File: src/rtl/complex_dot_pipe.sv
// rtl/complex_dot_pipe.sv - pipelined complex fixed-point dot product with conj, rounding and saturation
// Stages: S1 multiply, S2 combine, S3 accumulate, S4 round/saturate into the result register.
module complex_dot_pipe #(
  parameter int W    = 8,
  parameter int LEN  = 4,
  parameter int FRAC = 0,
  parameter int OW   = 16
) (
  input  logic                 clk,
  input  logic                 rst,
  input  logic                 in_valid,
  output logic                 in_ready,
  input  logic signed [W-1:0]  a_real,
  input  logic signed [W-1:0]  a_imag,
  input  logic signed [W-1:0]  b_real,
  input  logic signed [W-1:0]  b_imag,
  input  logic                 conj_b,
  output logic                 out_valid,
  input  logic                 out_ready,
  output logic signed [OW-1:0] result_real,
  output logic signed [OW-1:0] result_imag,
  output logic                 result_sat
);
  localparam int ACC_W = 2*W + 2 + $clog2(LEN);
  localparam int CW    = (LEN > 1) ? $clog2(LEN) : 1;
  localparam int PW    = 2*W;
  localparam int TW    = 2*W + 1;
  localparam int RW    = (ACC_W + 1 > OW + 1) ? ACC_W + 1 : OW + 1;
  localparam logic [CW-1:0] LAST = CW'(LEN - 1);
  localparam logic signed [RW-1:0] HALF =
    (FRAC > 0) ? (RW'(1) << ((FRAC > 0) ? FRAC - 1 : 0)) : '0;
  localparam logic signed [RW-1:0] MAXV = (RW'(1) << (OW - 1)) - RW'(1);
  localparam logic signed [RW-1:0] MINV = ~MAXV;

  logic                    en;
  logic [CW-1:0]           in_cnt, cnt;
  logic                    conj_vec, first_beat, conj_now;
  logic                    s1_valid, s1_conj;
  logic signed [PW-1:0]    rr, ii, ri, ir;
  logic                    s2_valid;
  logic signed [TW-1:0]    s2_re, s2_im;
  logic signed [ACC_W-1:0] acc_re, acc_im, sum_re, sum_im, fin_re, fin_im;
  logic                    fin_valid, last_term;
  logic [OW:0]             sc_re, sc_im;

  assign en         = !out_valid || out_ready;
  assign in_ready   = en;
  assign first_beat = (in_cnt == '0);
  assign conj_now   = first_beat ? conj_b : conj_vec;
  assign last_term  = (cnt == LAST);

  // The first term of a vector replaces the accumulator rather than adding to it.
  assign sum_re = ((cnt == '0) ? '0 : acc_re) + ACC_W'(s2_re);
  assign sum_im = ((cnt == '0) ? '0 : acc_im) + ACC_W'(s2_im);

  // Arithmetic shift after adding half makes negative ties round toward +inf.
  function automatic logic [OW:0] round_sat(input logic signed [ACC_W-1:0] s);
    logic signed [RW-1:0] x;
    x = (RW'(s) + HALF) >>> FRAC;
    if (x > MAXV)      round_sat = {1'b1, MAXV[OW-1:0]};
    else if (x < MINV) round_sat = {1'b1, MINV[OW-1:0]};
    else               round_sat = {1'b0, x[OW-1:0]};
  endfunction

  assign sc_re = round_sat(fin_re);
  assign sc_im = round_sat(fin_im);

  always_ff @(posedge clk or posedge rst) begin
    if (rst) begin
      in_cnt      <= '0;
      conj_vec    <= 1'b0;
      s1_valid    <= 1'b0;
      s1_conj     <= 1'b0;
      rr          <= '0;
      ii          <= '0;
      ri          <= '0;
      ir          <= '0;
      s2_valid    <= 1'b0;
      s2_re       <= '0;
      s2_im       <= '0;
      cnt         <= '0;
      acc_re      <= '0;
      acc_im      <= '0;
      fin_valid   <= 1'b0;
      fin_re      <= '0;
      fin_im      <= '0;
      out_valid   <= 1'b0;
      result_real <= '0;
      result_imag <= '0;
      result_sat  <= 1'b0;
    end else if (en) begin
      s1_valid <= in_valid;
      if (in_valid) begin
        rr      <= PW'(a_real) * PW'(b_real);
        ii      <= PW'(a_imag) * PW'(b_imag);
        ri      <= PW'(a_real) * PW'(b_imag);
        ir      <= PW'(a_imag) * PW'(b_real);
        s1_conj <= conj_now;
        if (first_beat) conj_vec <= conj_b;
        in_cnt  <= (in_cnt == LAST) ? '0 : in_cnt + CW'(1);
      end

      s2_valid <= s1_valid;
      s2_re    <= s1_conj ? TW'(rr) + TW'(ii) : TW'(rr) - TW'(ii);
      s2_im    <= s1_conj ? TW'(ir) - TW'(ri) : TW'(ir) + TW'(ri);

      fin_valid <= s2_valid && last_term;
      if (s2_valid) begin
        acc_re <= sum_re;
        acc_im <= sum_im;
        cnt    <= last_term ? '0 : cnt + CW'(1);
        if (last_term) begin
          fin_re <= sum_re;
          fin_im <= sum_im;
        end
      end

      // en here means the held result is either absent or being consumed.
      if (fin_valid) begin
        result_real <= sc_re[OW-1:0];
        result_imag <= sc_im[OW-1:0];
        result_sat  <= sc_re[OW] | sc_im[OW];
        out_valid   <= 1'b1;
      end else begin
        out_valid   <= 1'b0;
      end
    end
  end
endmodule

File: config.mk
export PLATFORM = ihp-sg13g2
export DESIGN_NAME = complex_dot_pipe
export DESIGN_NICKNAME = d
export VERILOG_FILES = /design/src/rtl/complex_dot_pipe.sv
export SDC_FILE = /design/constraint.sdc
export NUM_CORES = 1
export LEC_CHECK = 0
export ABC_AREA = 1
export CORE_ASPECT_RATIO = 1.2
export CORE_MARGIN = 18
export CORE_UTILIZATION = 58
export DETAILED_ROUTE_END_ITERATION = 8
export DONT_BUFFER_PORTS = 1
export GPL_TIMING_DRIVEN = 0
export PLACE_DENSITY = 0.75
export RECOVER_POWER = 100
export SYNTH_ARGS = -nofsm -noshare
export SYNTH_HDL_FRONTEND = slang
export SYNTH_SLANG_ARGS = --single-unit
File: constraint.sdc
create_clock -name clk -period 4.65 [get_ports clk]
set_input_delay 0.2325 -clock clk [delete_from_list [all_inputs] [get_ports clk]]
set_output_delay 0.2325 -clock clk [all_outputs]
set_load 0.03 [all_outputs]
==> key figures <==
Floorplan
  – Die span in x: 276 µm
  – N_taps: 0
  – Die ar.: 89400 µm²
  – Core area: 67900 µm²
  – # IOs: 72
  – Row cnt: 75
  – Die Height: 324 µm
  – Initial core utilization: 0.590

Critical path
  – Crit path to: ii[15]
  – Critical Path RT: 4.78 ns
  – Crit path buf inv count: 4
  – Crit path from: b_imag[7]
  – Reg2reg end: acc_re[18]
  – R2R depth: 30
  – Reg2Reg Launch Point: cnt[0]
  – Crit path depth: 27
  – Worst EP arrival: 3.64 ns
  – Startpoint types: input port
  – R2R setup slack: 1.28 ns
  – Crit Path Class: input port to flop
  – Max FO, Critical Path: 8
  – CP max stage delay: 0.42 ns
  – Critical path capture point type: flop
  – CP top delay family: simple AND/OR/NAND/NOR gates
  – Slowest-stage cell, CP: buf_1

Synthesis
  – Simple-gate portion of the synthesized area: 0.302
  – Mux cell area share after synthesis: 0.00226
  – Sequential area share after synthesis: 0.269
  – Seq cells post-synth: 220
  – Synth Cell Area: 40100 µm²
  – Mapped Nets: 3332
  – Post-synth cell types: 37
  – Post-synthesis compound-gate area fraction: 0.125
  – Post-synthesis xor/xnor area fraction: 0.196
  – Largest family of logic cells by synthesized area: simple AND/OR/NAND/NOR gates
  – Synth warnings: 1
  – Cells after synthesis: 3295
  – Post-Syn Area per Cell: 12.2 µm²

Run status
  – Status: finished, final reports clean

CTS
  – CTS HTree Levels: 2
  – Sink Count: 220
  – Skew-Pair Late Insertion Delay: 0.25 ns
  – Post-CTS sizing: 0
  – # hold bufs at CTS: 0
  – Deepest clock path buffer count: 3
  – Total setup buffers inserted after CTS: 0
  – Clk root buf: buf_16
  – Number of buffers created by CTS: 33
  – CTS clk-pin slew, worst paths: 0.02 ns
  – CTS tree: done

Timing
  – Post-layout min period: 3.51 ns
  – Least-Margin Pin Slew: 0.457 ns
  – Post-route setup TNS: 0 ns
  – Setup Skew: 0.00966 ns
  – Final period util: 0.755
  – RSZ-0062 raised after global routing: false
  – Hold Vio Cnt, Final: 0
  – Setup WS post-layout: 1.14 ns
  – Max-fanout violation count: 0
  – Slew Viols, Final: 0
  – Setup Viol. Count Final: 0
  – Max Freq: 285 MHz
  – Slew HR: 0.818

Cells and area
  – Final instance area: 42200 µm²
  – Layout Nets: 3504
  – Diodes inserted: 0
  – Area delta synth->final: 5.32%
  – Fraction of layout cells with a size suffix above 1: 0.0560

Detailed routing
  – Via count: 21600
  – Initial DRC count: 1519
  – Metal2 wire length: 46.9 mm
  – Routed length on Metal3: 29.5 mm
  – DR pass1 iterations: 5
  – Vias per cell: 6.23
  – Drt drc: 0
  – Wire per inst: 24.7 µm
  – WL Metal4: 9.15 mm
  – Routed Antenna Nets: 0
  – Routed WL: 85.6 mm

GRT
  – Largest net degree at the start of global routing: 11
  – Tot GR Track Use: 0.124
  – GRT overflow: 0
  – First-pass GRT wire length: 132 mm
  – Vias in the first global route: 19900
  – Initial antenna violation count: 0

Flow run
  – Max-cap viol count: 0

Place
  – GP Congestion: 0.508
  – Dpl hpwl: 72.4 mm
  – Dpl ws: 1.17 ns
  – Area post-placement: 41000 µm²
  – # port buffers: 0

Hold path
  – Hold Path Stages: 2
  – Worst hold path type: input port to flop

Pwr
  – Worst vdd ir: 8000 µV
  – Overall Power: 12.4 mW
  – PwrDens: 294 nW/µm²
  – Leakage dissipation: 1840 nW
where the power goes:
part / internal, mW / switching, mW / total, mW
Sequential: 3.92 / 0.492 / 4.41
Combinational: 2.64 / 3.78 / 6.42
Clock: 1.03 / 0.540 / 1.58
Total: 7.59 / 4.82 / 12.4
metal layers:
metal	vias up	track usage	share of wire
Metal1	10800	-	-
Metal2	9783	0.355	0.55
Metal3	978	0.153	0.34
Metal4	10	0.0138	0.11
Metal5	-	0	0.0012
placed cells by master, fill, tap and decap left out, types with 33 or more instances in the layout:
cell and count:
nand2_1 632, nor2_1 388, xnor2_1 361, inv_1 331, a21oi_1 292, dfrbpq_1 220
buf_1 217, xor2_1 181, o21ai_1 169, nand3_1 147, nor2b_1 82, nand2b_1 74
nand2_2 57, and2_1 42, a21o_1 41, buf_16 38, buf_8 33
layout make-up:
type	instances	area, µm²
Buffer	152	2030
Clock buffer	33	1500
Clock inverter	1	10.9
Fill cell	3690	25700
Inverter	349	1970
Multi-Input combinational cell	2574	24900
Sequential cell	220	10800
Timing Repair Buffer	137	994
worst min-delay path by stage:
stage	from	to	slack (ns)
2_1_floorplan	in_cnt[1]	in_cnt[1]	0.26
3_3_place_gp	in_cnt[1]	in_cnt[1]	0.27
3_5_place_dp	s2_valid	s2_valid	0.28
4_1_cts	conj_b	s1_conj	0.08
5_1_grt	conj_b	s1_conj	0.08
6_report	conj_b	s1_conj	0.10
stage by stage:
step,utilization,std cells,hold WS [ns]
floorplan,-,3295,0.260
global placement,0.590,3295,0.271
detailed placement,0.604,3430,0.282
CTS,0.627,3464,0.0775
global route,0.621,3466,0.0822
finish,0.621,3466,0.102
cell families (layout without fill, tap and decap cells):
logic type      count (synthesis)  count (layout)
simple gates                 1501            1501
xor+xnor                      542             542
compound gates                526             526
buf+inv                       501             672
flops                         220             220
mux                             5               5
synth_stat cells, drive strengths merged:
cell,number,area (µm²)
a21o,41,521
a21oi,297,2740
a22oi,19,206
and2,42,381
and3,6,76.2
buf,152,2250
dfrbpq,220,10800
inv,349,1980
mux2,5,90.7
nand2,689,5320
nand2b,76,700
nand3,147,1330
nand3b,10,127
nand4,8,87.1
nor2,391,2860
nor2b,83,764
nor3,31,288
nor4,1,10.9
o21ai,169,1530
or2,17,160
xnor2,361,5240
xor2,181,2630
flip-flops by register name, indices dropped and copies added (netlist names), 17 cells and up:
signal and count:
fin_re 20, acc_im 20, fin_im 20, s2_im 17, acc_re 20, s2_re 17
No activity file was read; power rests on OpenSTA's default activity.
